--- src/rtl/pipe_hazard_ctrl_pkg.sv ---
// Shared definitions for the pipeline hazard controller: FSM state
// encoding, forward-select codes and the register-index width helper.
package pipe_hazard_ctrl_pkg;

   typedef enum logic [1:0] {
      ST_IDLE     = 2'd0,
      ST_MEM_WAIT = 2'd1,
      ST_FLUSH    = 2'd2
   } hz_state_e;

   localparam logic [1:0] FWD_RF    = 2'd0;
   localparam logic [1:0] FWD_EXMEM = 2'd1;
   localparam logic [1:0] FWD_MEMWB = 2'd2;

   // Register index width; never narrower than one bit.
   function automatic int hz_aw(input int n);
      return (n > 2) ? $clog2(n) : 1;
   endfunction

endpackage

--- src/rtl/pipe_hazard_ctrl_hz_scoreboard.sv ---
// Outstanding-load scoreboard: one bit per architectural register, set when
// a load is accepted out of decode and cleared when it writes back.
// Register 0 is never tracked. Lookups see a same-cycle writeback clear.
module hz_scoreboard
   import pipe_hazard_ctrl_pkg::*;
#(
   parameter  int NREG = 16,
   localparam int AW   = hz_aw(NREG)
) (
   input  logic            clk,
   input  logic            rst,
   input  logic            set_en,
   input  logic [AW-1:0]   set_idx,
   input  logic            clr_en,
   input  logic [AW-1:0]   clr_idx,
   input  logic [2*AW-1:0] rd_idx,
   output logic [1:0]      pend
);

   logic [NREG-1:0] sb_q;
   logic [NREG-1:0] sb_d;
   logic [NREG-1:0] set_mask;
   logic [NREG-1:0] clr_mask;

   // Next scoreboard value; a set beats a clear of the same register.
   always_comb begin
      set_mask = '0;
      clr_mask = '0;
      if (set_en) set_mask[set_idx] = 1'b1;
      if (clr_en) clr_mask[clr_idx] = 1'b1;
      sb_d    = (sb_q & ~clr_mask) | set_mask;
      sb_d[0] = 1'b0;
   end

   // Scoreboard register with synchronous active-low reset.
   always_ff @(posedge clk) begin
      if (!rst) sb_q <= '0;
      else      sb_q <= sb_d;
   end

   // Per-source lookup, masked by a writeback retiring that register now.
   always_comb begin
      pend = '0;
      for (int i = 0; i < 2; i++) begin
         pend[i] = sb_q[rd_idx[i*AW +: AW]] &&
                   !(clr_en && (clr_idx == rd_idx[i*AW +: AW]));
      end
   end

endmodule

--- src/rtl/pipe_hazard_ctrl.sv ---
// Pipeline hazard controller: load-use stalls, operand forwarding select,
// memory-wait freeze and redirect flush sequencing.
// Build option: define HAZ_FWD_EN to enable EX/MEM and MEM/WB forwarding;
// without it fwd_sel stays 0 and any in-flight writer of a source stalls.
//
// state       | meaning
// ------------+------------------------------------------------------------
// ST_IDLE     | normal flow; hazards stall, redirect flushes
// ST_MEM_WAIT | data memory outstanding; whole pipe frozen, redirect held
// ST_FLUSH    | extra flush cycles after a redirect, counted down in cnt_q
module pipe_hazard_ctrl
   import pipe_hazard_ctrl_pkg::*;
#(
   parameter  int NREG      = 16,
   parameter  int FLUSH_CYC = 2,
   localparam int AW        = hz_aw(NREG)
) (
   input  logic            clk,
   input  logic            rst,
   input  logic            d_valid,
   input  logic [2*AW-1:0] d_rs,
   input  logic [1:0]      d_rs_use,
   input  logic [AW-1:0]   d_rd,
   input  logic            d_wen,
   input  logic            d_load,
   input  logic [AW-1:0]   e_rd,
   input  logic            e_wen,
   input  logic            e_load,
   input  logic [AW-1:0]   m_rd,
   input  logic            m_wen,
   input  logic [AW-1:0]   w_rd,
   input  logic            w_wen,
   input  logic            w_load,
   input  logic            redirect,
   input  logic            dmem_req,
   input  logic            dmem_ready,
   output logic            pc_stall,
   output logic            ifid_stall,
   output logic            idex_bubble,
   output logic            flush,
   output logic [3:0]      fwd_sel,
   output logic            busy
);

   localparam logic [1:0] FLUSH_RLD = 2'(FLUSH_CYC - 1);

   hz_state_e   state_q, state_d;
   logic [1:0]  cnt_q, cnt_d;
   logic        pend_q, pend_d;

   logic [AW-1:0] rs [2];
   logic [1:0]    sb_pend;
   logic [1:0]    src_haz;
   logic [3:0]    fwd_raw;
   logic          haz;
   logic          mem_stall;
   logic          busy_c, stall_c, bubble_c, flush_c;
   logic          sb_set;

   assign rs[0] = d_rs[AW-1:0];
   assign rs[1] = d_rs[2*AW-1:AW];

   hz_scoreboard #(.NREG(NREG)) u_sb (
      .clk     (clk),
      .rst     (rst),
      .set_en  (sb_set),
      .set_idx (d_rd),
      .clr_en  (w_load && w_wen),
      .clr_idx (w_rd),
      .rd_idx  (d_rs),
      .pend    (sb_pend)
   );

   // Per-source hazard and forward selection; register 0 never participates.
   // A load sitting in MEM always has its scoreboard bit set, so it stalls
   // and the EX/MEM forward below is only ever used for non-load results.
   always_comb begin
      src_haz = '0;
      fwd_raw = '0;
      for (int i = 0; i < 2; i++) begin
         if (d_valid && d_rs_use[i] && (rs[i] != '0)) begin
            src_haz[i] = sb_pend[i] || (e_load && e_wen && (e_rd == rs[i]));
`ifndef HAZ_FWD_EN
            if ((e_wen && (e_rd == rs[i])) || (m_wen && (m_rd == rs[i])) ||
                (w_wen && (w_rd == rs[i])))
               src_haz[i] = 1'b1;
`endif
         end
`ifdef HAZ_FWD_EN
         if (rs[i] != '0) begin
            if (m_wen && (m_rd == rs[i]))      fwd_raw[2*i +: 2] = FWD_EXMEM;
            else if (w_wen && (w_rd == rs[i])) fwd_raw[2*i +: 2] = FWD_MEMWB;
         end
`endif
      end
   end

   assign haz       = |src_haz;
   assign mem_stall = dmem_req && !dmem_ready;

   // FSM next state and combinational control. The dmem_ready cycle of a
   // memory wait behaves like IDLE, with any held redirect applied then.
   always_comb begin
      state_d  = state_q;
      cnt_d    = cnt_q;
      pend_d   = pend_q;
      busy_c   = 1'b0;
      stall_c  = 1'b0;
      bubble_c = 1'b0;
      flush_c  = 1'b0;
      case (state_q)
         ST_FLUSH: begin
            flush_c = 1'b1;
            if (redirect) begin
               cnt_d = FLUSH_RLD;
            end else if (cnt_q <= 2'd1) begin
               cnt_d   = '0;
               state_d = ST_IDLE;
            end else begin
               cnt_d = cnt_q - 2'd1;
            end
         end
         ST_MEM_WAIT: begin
            if (!dmem_ready) begin
               busy_c  = 1'b1;
               stall_c = 1'b1;
               if (redirect) pend_d = 1'b1;
            end else begin
               pend_d  = 1'b0;
               state_d = ST_IDLE;
               if (redirect || pend_q) begin
                  flush_c = 1'b1;
                  cnt_d   = FLUSH_RLD;
                  state_d = (FLUSH_CYC > 1) ? ST_FLUSH : ST_IDLE;
               end else if (haz) begin
                  stall_c  = 1'b1;
                  bubble_c = 1'b1;
               end
            end
         end
         default: begin
            if (mem_stall) begin
               busy_c  = 1'b1;
               stall_c = 1'b1;
               pend_d  = redirect;
               state_d = ST_MEM_WAIT;
            end else if (redirect) begin
               flush_c = 1'b1;
               cnt_d   = FLUSH_RLD;
               state_d = (FLUSH_CYC > 1) ? ST_FLUSH : ST_IDLE;
            end else if (haz) begin
               stall_c  = 1'b1;
               bubble_c = 1'b1;
            end
         end
      endcase
   end

   assign sb_set = d_valid && d_load && d_wen && (d_rd != '0) &&
                   !stall_c && !flush_c;

   // State, flush counter and held-redirect registers.
   always_ff @(posedge clk) begin
      if (!rst) begin
         state_q <= ST_IDLE;
         cnt_q   <= '0;
         pend_q  <= 1'b0;
      end else begin
         state_q <= state_d;
         cnt_q   <= cnt_d;
         pend_q  <= pend_d;
      end
   end

   // Outputs forced low while reset is held.
   assign pc_stall    = rst && stall_c;
   assign ifid_stall  = rst && stall_c;
   assign idex_bubble = rst && bubble_c;
   assign flush       = rst && flush_c;
   assign busy        = rst && busy_c;
   assign fwd_sel     = rst ? fwd_raw : 4'd0;

endmodule

--- config.mk ---
export PLATFORM = asap7
export DESIGN_NAME = pipe_hazard_ctrl
export DESIGN_NICKNAME = d
export VERILOG_FILES = /design/src/rtl/pipe_hazard_ctrl_pkg.sv /design/src/rtl/pipe_hazard_ctrl_hz_scoreboard.sv /design/src/rtl/pipe_hazard_ctrl.sv
export SDC_FILE = /design/constraint.sdc
export NUM_CORES = 1
export LEC_CHECK = 0
export BUFFER_PORTS_ARGS = -buffer_cell BUFx2_ASAP7_75t_R
export CAP_MARGIN = 15
export CORE_AREA = 1 1 7.6 9
export CORNER = WC
export DETAILED_ROUTE_END_ITERATION = 6
export DIE_AREA = 0 0 8.6 10
export HOLD_SLACK_MARGIN = 12.0
export MAX_ROUTING_LAYER = M5
export PLACE_DENSITY = 0.86
export SLEW_MARGIN = 20
export SYNTH_ARGS = -nofsm -noshare
export SYNTH_HDL_FRONTEND = slang
export SYNTH_SLANG_ARGS = --single-unit
--- constraint.sdc ---
# times in ps, capacitances in fF
create_clock -name clk -period 1200 [get_ports clk]
set_input_delay 120 -clock clk [delete_from_list [all_inputs] [get_ports clk]]
set_output_delay 120 -clock clk [all_outputs]
set_load 2 [all_outputs]
==> flow_metrics.tcl, run 1 <==
set metrics [dict create \
    ctsHoldBuffers 0 \
    cts_buffers 3 \
    finClkSkew_ps 8.413 \
    synth-async-reset-ratio 0 \
    reg2reg_depth 7 \
    synth-main-ff-cell "DFFHQNx1" \
    synth.area.top_cells "DFFHQNx1 19%, XNOR2x2 9.1%, OA211x2 7.0%" \
    synth_cell_types 33 \
    maxSlewViolCount 0 \
    antenna_left 0 \
    finalHoldViolations 0 \
    ir_drop_mv 0.3289 \
    cts_tree "built" \
    clock_latency_ps 72 \
    post-synth-top-count-cell "INVx1" \
    synth-seq-area-share 0.1945 \
    drt-pass1-iter-count 3 \
    grt_overflow 0 \
    netlist.area_leader.share 0.1945 \
    grt_pass1_vias 2304 \
    crit_chain "BUFx2 -> INVx1 -> OA211x2 -> OA211x2 -> OR4x1 -> OA21x2 -> OR2x4 -> OA21x2 -> BUFx2" \
    crit_path_start "d_rs[4]" \
    core_um2 51.16 \
    final_cells 347 \
    synth_area_um2 29.99 \
    critical-path-slowest-cell "OA211x2" \
    routed_via_density 6.971 \
    synth_common_cells "34 x INVx1, 21 x NAND2x1, 21 x OR3x1" \
    cts_resized 0 \
    power.density_cell_area_mw_per_mm2 1241 \
    crit_fanout 14 \
    dieArea_um2 86.00 \
    tightest_slew_ps 177.8 \
    grt_setup_unrepaired "no" \
    cpPeakStageDelay_ps 70 \
    clkSinkCount 20 \
    num-fill-cells 311 \
    worstReg2RegStart "state_q[1]$_SDFFE_PN0P_" \
    wl_m3_um 321 \
    place_inst 343 \
    cp.depth 9 \
    fin_crit_sh 0.5808 \
    arrival_ps 577 \
    relSlewSlack 0.4443 \
    cts.clk_slew.worst_paths_ps 61 \
    grt_pass1_wl_mm 1.051 \
    crit_required_ps 1080 \
    drc_errors 0 \
    ys_warn_count 1 \
    initial_utilization 0.5862 \
    reg2reg_to "u_sb.sb_q[5]$_SDFF_PN0_" \
    wl_m2_um 240 \
    synthCells 265 \
    drive_above_1_share 0.4083 \
    htree_levels 1 \
    drt_iter0_drc 51 \
    track_usage 0.1197 \
    finalSetupViolCount 0 \
    yosys.area.top_type "DFFHQNx1" \
    fmax_mhz 1435 \
    gp_congestion 0.6414 \
    ios 48 \
    fin_crit_ps 697.0 \
    wl_m4_um 42 \
    io_buffers 42 \
    leakage_nw 372.5 \
    avgSynthCellArea_um2 0.1132 \
    area_delta_synth_final_pct 8.945 \
    wl_per_cell_um 1.781 \
    setup.worst_path.end "ifid_stall" \
    r2r_slack_ps 669 \
    clockBufferDepth 2 \
    end_kind "primary output" \
    rows 29 \
    ys_seq_elements 20 \
    die_h_um 10 \
    max-cap-violations 0 \
    cts_setup_buffers 0 \
    die_w_um 8.600 \
    path_class "in2out" \
    hold_path.class "reg2reg" \
    critPathBufInv 3 \
    clockRootBuffer "BUFx2" \
    grt_max_degree 17 \
    critPathTopFamily "compound AO/OA/AOI/OAI gates" \
    status "completed" \
    antenna_cells 0 \
    via_count 2419 \
    tns_ps 0 \
    start_kind "primary input" \
    wirelength_um 618 \
    nNetsFinal 329 \
    dpl.hpwl_um 510.6 \
]
## stage by stage
step | setup WS (ps) | cell area [µm²] | power (W) | util | hold WS (ps)
floorplan | 576.6 | 30.12 | 0.00003131 | - | 90.20
global placement | 511.2 | 32.38 | 0.00003356 | 0.6329 | 93.77
detailed placement | 507.5 | 32.38 | 0.00003372 | 0.6329 | 94.85
CTS | 506.4 | 32.67 | 0.00004055 | 0.6386 | 94.61
global route | 489.6 | 32.67 | 0.00004178 | 0.6386 | 99.29
finish | 503.0 | 32.67 | 0.00004054 | 0.6386 | 94.11
## worst min-delay path by stage
| stage | endpoint | startpoint | cells after the start |
|---|---|---|---|
| after floorplan | cnt_q[1]$_SDFFE_PN0P_ | cnt_q[1]$_SDFFE_PN0P_ | 2 |
| after global placement | u_sb.sb_q[14]$_SDFF_PN0_ | u_sb.sb_q[14]$_SDFF_PN0_ | 2 |
| after detailed placement | u_sb.sb_q[14]$_SDFF_PN0_ | u_sb.sb_q[14]$_SDFF_PN0_ | 2 |
| after CTS | u_sb.sb_q[14]$_SDFF_PN0_ | u_sb.sb_q[14]$_SDFF_PN0_ | 2 |
| after global routing | cnt_q[1]$_SDFFE_PN0P_ | rst | 2 |
| final | u_sb.sb_q[14]$_SDFF_PN0_ | u_sb.sb_q[14]$_SDFF_PN0_ | 2 |
## sequential cells by signal, indices dropped and copies added (netlist names)
name and cells:
u_sb.sb_q 15, state_q 2, cnt_q 2, pend_q 1
## power by group
part	total (W)	internal [W]	switching (W)
combinational	0.0000160	0.00000820	0.00000749
sequential	0.0000171	0.0000161	0.000000934
clock	0.00000743	0.00000232	0.00000511
total	0.0000405	0.0000266	0.0000135
## layout make-up
| type | count | area, µm² | share of cell area |
|---|---|---|---|
| sequential | 20 | 5.832 | 0.1785 |
| clock inverter | 1 | 0.07290 | 0.002231 |
| inverter | 35 | 1.545 | 0.04730 |
| tap | 58 | 1.691 | 0.05176 |
| multi-input combinational | 184 | 20.08 | 0.6145 |
| clock buffer | 3 | 0.2187 | 0.006693 |
| tie | 4 | 0.1750 | 0.005355 |
| timing repair buffer | 42 | 3.062 | 0.09371 |
## layer usage
layer  GRT usage  share of wire  up-vias
M2        0.2011           0.39     1291
M7             -              0        -
M1             -              -      984
M5       0.02220          0.021        0
M3        0.2028           0.52      128
M4       0.01365          0.068       16
M6             -              0        0
## cells in the final DEF (no fill, tap or decap), types with 4 or more instances in the layout
cell,synthesis,routed
BUFx2,15,45
INVx1,34,34
NAND2x1,21,21
OR3x1,21,21
DFFHQNx1,20,20
OA211x2,18,18
XNOR2x2,17,17
OA21x2,14,14
AND3x1,11,11
AO21x1,10,10
OAI21x1,10,10
AND4x1,9,9
AND2x2,6,6
AND5x1,6,6
OR4x1,6,6
NOR2x1,5,5
AO32x1,5,5
OR5x2,5,5
OAI22x1,4,4
TIELOx1,1,4
## worst min-delay path: cells and delay by family, from the launching register on
family,cells,cell delay [ps]
AO/OA/AOI/OAI,1,11
flip-flops,1,86
AND/OR/NAND/NOR,1,28
## kinds of logic (layout without fill, tap and decap cells)
group           after synthesis  in the layout  synth area share
other cells                   1              4          0.001458
buf+inv                      60             81            0.1347
flops                        20             20            0.1945
compound gates               66             66            0.2509
fa+ha+maj                     3              3           0.01313
xor+xnor                     18             18           0.09674
simple gates                 97             97            0.3087
(Power assumes the default switching activity.)
==> run 2: changes to the inputs <==
- CORE_AREA: 1 1 7.6 9 -> 1 1 8.2 9.8
- DIE_AREA: 0 0 8.6 10 -> 0 0 9.2 10.8
- PLACE_DENSITY: 0.86 -> 0.76
- clock period: 1200 -> 602 ps (I/O delays scaled with it)
==> flow_metrics.tcl, run 2 (synthesis gave the netlist of run 1 again) <==
set metrics [dict create \
    largest-register "u_sb.sb_q" \
    status "completed" \
    power_frac_seq 0.417 \
    wl_per_cell_um 1.789 \
    cts_resized 0 \
    antenna_left 0 \
    relSlewSlack 0.4371 \
    drt_iter0_drc 71 \
    drc_errors 0 \
    multi_input_area_um2 20.08 \
    wl_m2_um 257 \
    maxSlewViolCount 0 \
    ff_latch_area_um2 5.832 \
    rows 32 \
    htree_levels 1 \
    crit_required_ps 542 \
    io_buffers 42 \
    grt_pass1_wl_mm 1.014 \
    area_delta_synth_final_pct 10.01 \
    grt_max_degree 17 \
    cts_tree "built" \
    ios 48 \
    p_switching_w 0.00002607 \
    tns_ps 0 \
    path_class "reg2out" \
    drt-pass1-iter-count 3 \
    nNetsFinal 332 \
    leakage_nw 375.3 \
    placed_area_um2 32.70 \
    die_w_um 9.200 \
    routed_via_density 6.949 \
    wirelength_um 635 \
    cts.clk_slew.worst_paths_ps 51 \
    core_um2 61.59 \
    cts_buffers 3 \
    fin_crit_sh 0.9757 \
    ir_drop_mv 0.6154 \
    layout_commonest_cell "BUFx2" \
    hold_path.class "in2reg" \
    pre_cts_ws_ps 29.80 \
    grt_setup_unrepaired "no" \
    finalHoldViolations 0 \
    drive_above_1_share 0.4124 \
    finalPower_w 0.00007921 \
    clock_latency_ps 69 \
    dpl.hpwl_um 508.1 \
    die_h_um 10.80 \
    setup_ws_ps 14.65 \
    clkSinkCount 20 \
    num-fill-cells 349 \
    crit_fanout 5 \
    clockRootBuffer "BUFx2" \
    wl_m4_um 46 \
    via_count 2467 \
    r2r_slack_ps 111 \
    arrival_ps 527 \
    antenna_cells 0 \
    fin_crit_ps 587.3 \
    finalSetupViolCount 0 \
    p_clk_frac 0.167 \
    power_frac_comb 0.416 \
    clockBufferDepth 2 \
    gp_congestion 0.6571 \
    end_kind "primary output" \
    largest_reg_flops 15 \
    max-cap-violations 0 \
    largestRegisters "u_sb.sb_q x15, cnt_q x2, state_q x2" \
    power.density_cell_area_mw_per_mm2 2401 \
    final_cell_mix "48 x BUFx2, 34 x INVx1, 21 x NAND2x1, 21 x OR3x1, 20 x DFFHQNx1" \
    grt_overflow 0 \
    initial_utilization 0.4870 \
    tightest_slew_ps 180.1 \
    p_sw_frac 0.3292 \
    fmax_mhz 1703 \
    wl_m3_um 311 \
    grt_pass1_vias 2256 \
    dieArea_um2 99.36 \
    design_area_um2 32.99 \
    track_usage 0.1034 \
    p_int_w 0.00005276 \
    final_util 0.5357 \
    start_kind "flop" \
    finClkSkew_ps 5.918 \
]
## run 2: cell count changes in the layout (fill, tap and decap cells not counted)
cell   before  now
BUFx2      45   48
INVx3       1    0
## run 2: worst max-delay path, cell delays in order, from the launching register on
cell and delay, ps:
DFFHQNx1 102, NAND2x1 18, OA211x2 55, OA211x2 49, OR4x1 59, OA21x2 49
OR2x4 54, OA21x2 39, BUFx2 34
## run 2: cell type report
cell class / count / share of cell area
Timing Repair Buffer: 45 / 0.09943
Sequential cell: 20 / 0.1768
Inverter: 35 / 0.04684
Multi-Input combinational cell: 184 / 0.6085
Tie cell: 4 / 0.005303
Clock buffer: 3 / 0.006628
Tap cell: 64 / 0.05656
## run 2: layer usage
metal,GRT usage,part of all wire
M7,-,0
M4,0.007695,0.072
M3,0.1656,0.49
M5,0.02901,0.033
M6,-,0
M2,0.1809,0.40
## run 2: final timing paths
kind              cells past startpoint                  endpoint                startpoint
setup / recovery                      8                ifid_stall   u_sb.sb_q[3]$_SDFF_PN0_
hold / removal                        2       pend_q$_SDFFE_PN0P_                       rst
setup reg to reg                      7  u_sb.sb_q[10]$_SDFF_PN0_   u_sb.sb_q[3]$_SDFF_PN0_
hold reg to reg                       2  u_sb.sb_q[10]$_SDFF_PN0_  u_sb.sb_q[10]$_SDFF_PN0_
## run 2: metrics by stage
step	hold slack [ps]	cells
after floorplan	89.46	268
after global placement	93.26	351
after detailed placement	95.15	351
after CTS	37.88	354
after global routing	37.00	355
final	39.97	355
## run 2: what timing repair did
| action | 4_1_cts | 5_1_grt |
|---|---|---|
| endpoints found under the setup margin | 0 | 2 |
| hold buffers | 0 | 0 |
| setup buffers | 0 | 1 |
## run 2: power by group through the flow
stage	clock network, W	logic (W)	registers (W)
2_1_floorplan	0	0.0000278	0.0000342
3_3_place_gp	0	0.0000326	0.0000344
3_5_place_dp	0	0.0000328	0.0000344
4_1_cts	0.0000133	0.0000329	0.0000330
5_1_grt	0.0000144	0.0000345	0.0000331
6_report	0.0000132	0.0000330	0.0000330
==> run 3: changes to the inputs <==
--- a/config.mk
+++ b/config.mk
@@ -16,2 +16,3 @@
 export PLACE_DENSITY = 0.76
+export RECOVER_POWER = 25
 export SLEW_MARGIN = 20
==> constraint.sdc (replaced) <==
# times in ps, capacitances in fF
create_clock -name clk -period 602 [get_ports clk]
set_input_delay 150.5 -clock clk [delete_from_list [all_inputs] [get_ports clk]]
set_output_delay 150.5 -clock clk [all_outputs]
set_load 2 [all_outputs]
==> flow_metrics.tcl, run 3 (synthesis gave the netlist of run 1 again) <==
set metrics [dict create \
    violations "negative setup slack" \
    finalHoldViolations 0 \
    drt-pass1-iter-count 4 \
    clockBufferDepth 2 \
    grt_pass1_wl_mm 1.111 \
    path_class "in2out" \
    wl_per_cell_um 1.739 \
    clock_latency_ps 70 \
    area_delta_synth_final_pct 24.99 \
    hold_slack_ps 94.82 \
    start_kind "primary input" \
    multi_input_area_um2 20.15 \
    die_w_um 9.200 \
    finClkSkew_ps 7.201 \
    final_cell_mix "75 x BUFx2, 34 x INVx1, 21 x NAND2x1, 21 x OR3x1, 20 x DFFHQNx1" \
    routed_via_density 6.629 \
    status "complete, but fails checks" \
    track_usage 0.1128 \
    p_sw_frac 0.3157 \
    placed_area_um2 35.95 \
    final_util 0.6087 \
    grt_overflow 0 \
    power_frac_comb 0.446 \
    p_switching_w 0.00002783 \
    rows 32 \
    antenna_cells 0 \
    fmax_mhz 1503 \
    cts.clk_slew.worst_paths_ps 52 \
    ctsHoldBuffers 0 \
    htree_levels 1 \
    io_buffers 42 \
    wirelength_um 694 \
    dieArea_um2 99.36 \
    max-cap-violations 0 \
    arrival_ps 515 \
    tightest_slew_ps 181.7 \
    clkSinkCount 20 \
    fin_crit_ps 665.5 \
    p_int_w 0.00005986 \
    dpl.hpwl_um 564.5 \
    design_area_um2 37.49 \
    ios 48 \
    largestRegisters "u_sb.sb_q x15, cnt_q x2, state_q x2" \
    initial_utilization 0.4870 \
    finalSetupViolCount 3 \
    drc_errors 0 \
    antenna_left 0 \
    end_kind "primary output" \
    fin_crit_sh 1.105 \
    power.density_cell_area_mw_per_mm2 2352 \
    grt_max_degree 17 \
    layout_commonest_cell "BUFx2" \
    hold_path.class "reg2reg" \
    setup_ws_ps -63.51 \
    drt_iter0_drc 113 \
    largest_reg_flops 15 \
    num-fill-cells 373 \
    gp_congestion 0.6560 \
    grt_setup_unrepaired "yes" \
    finalPower_w 0.00008815 \
    via_count 2645 \
    drive_above_1_share 0.4925 \
    grt_pass1_vias 2525 \
    clockRootBuffer "BUFx2" \
    leakage_nw 458.7 \
    ir_drop_mv 0.7190 \
    nNetsFinal 375 \
    cts_tree "built" \
    ff_latch_area_um2 5.832 \
    maxSlewViolCount 0 \
    tns_ps -172.4 \
    p_clk_frac 0.181 \
    crit_fanout 5 \
    largest-register "u_sb.sb_q" \
    cts_buffers 3 \
    die_h_um 10.80 \
    relSlewSlack 0.4322 \
    power_frac_seq 0.373 \
    core_um2 61.59 \
    crit_required_ps 452 \
]
run 3: changes by cell type in the layout (fill, tap and decap cells not counted):
cell,change
OR2x4,-1
OR2x6,+1
BUFx4f,+1
BUFx3,+4
BUFx6f,+10
AND3x1,-1
BUFx12f,+2
AND3x2,+1
BUFx2,+27
run 3: path summary, 6_finish.rpt:
path                            cells past startpoint                    start                  endpoint  slack (ps)
worst min-delay path                                2  u_sb.sb_q[8]$_SDFF_PN0_   u_sb.sb_q[8]$_SDFF_PN0_          95
worst min register to register                      2  u_sb.sb_q[8]$_SDFF_PN0_   u_sb.sb_q[8]$_SDFF_PN0_          95
worst max register to register                      8  u_sb.sb_q[7]$_SDFF_PN0_  u_sb.sb_q[10]$_SDFF_PN0_          81
worst max-delay path                                9                  d_rs[4]                ifid_stall         -64
run 3: metrics by stage:
stage                     worst slack [ps]  instances
after global routing                -68.48        399
after floorplan                     -61.14        268
final                               -63.51        399
after detailed placement            -94.43        392
after global placement              -93.52        392
after CTS                           -62.47        399
run 3: what timing repair did:
| item | in CTS | in global routing |
|---|---|---|
| resized for setup | 28 | 2 |
| setup endpoints to repair | 3 | 3 |
| setup buffers | 2 | 0 |
| gates cloned | 1 | 0 |
| pin swaps | 11 | 5 |
run 3: critical path: stages:
cell,delay [ps]
BUFx6f,24
BUFx2,39
OA211x2,51
OR3x1,44
AO32x1,47
OA21x2,43
OR2x6,41
OA21x2,43
BUFx6f,29
run 3: area by class of cell:
type | instances | area share
flip-flops and latches | 20 | 0.1556
clock buffers | 4 | 0.008946
inverters | 35 | 0.04123
multi-input cells | 184 | 0.5375
tie cells | 4 | 0.004667
well taps | 64 | 0.04979
repair buffers | 88 | 0.2023
run 3: power by group through the flow:
stage | registers, W | logic, W | clock network [W]
2_1_floorplan | 0.0000342 | 0.0000284 | 0
3_3_place_gp | 0.0000343 | 0.0000366 | 0
3_5_place_dp | 0.0000343 | 0.0000370 | 0
4_1_cts | 0.0000329 | 0.0000388 | 0.0000162
5_1_grt | 0.0000330 | 0.0000409 | 0.0000170
6_report | 0.0000329 | 0.0000393 | 0.0000159
run 3: per-layer routing:
| metal | part of all wire | global-route usage | wire, µm | up-vias |
|---|---|---|---|---|
| M1 | - | - | - | 1076 |
| M2 | 0.36 | 0.1706 | 251 | 1397 |
| M3 | 0.54 | 0.2058 | 375 | 149 |
| M4 | 0.071 | 0.01499 | 49 | 23 |
| M5 | 0.024 | 0.02286 | 17 | 0 |
| M6 | 0 | - | 0 | 0 |
| M7 | 0 | - | 0 | - |
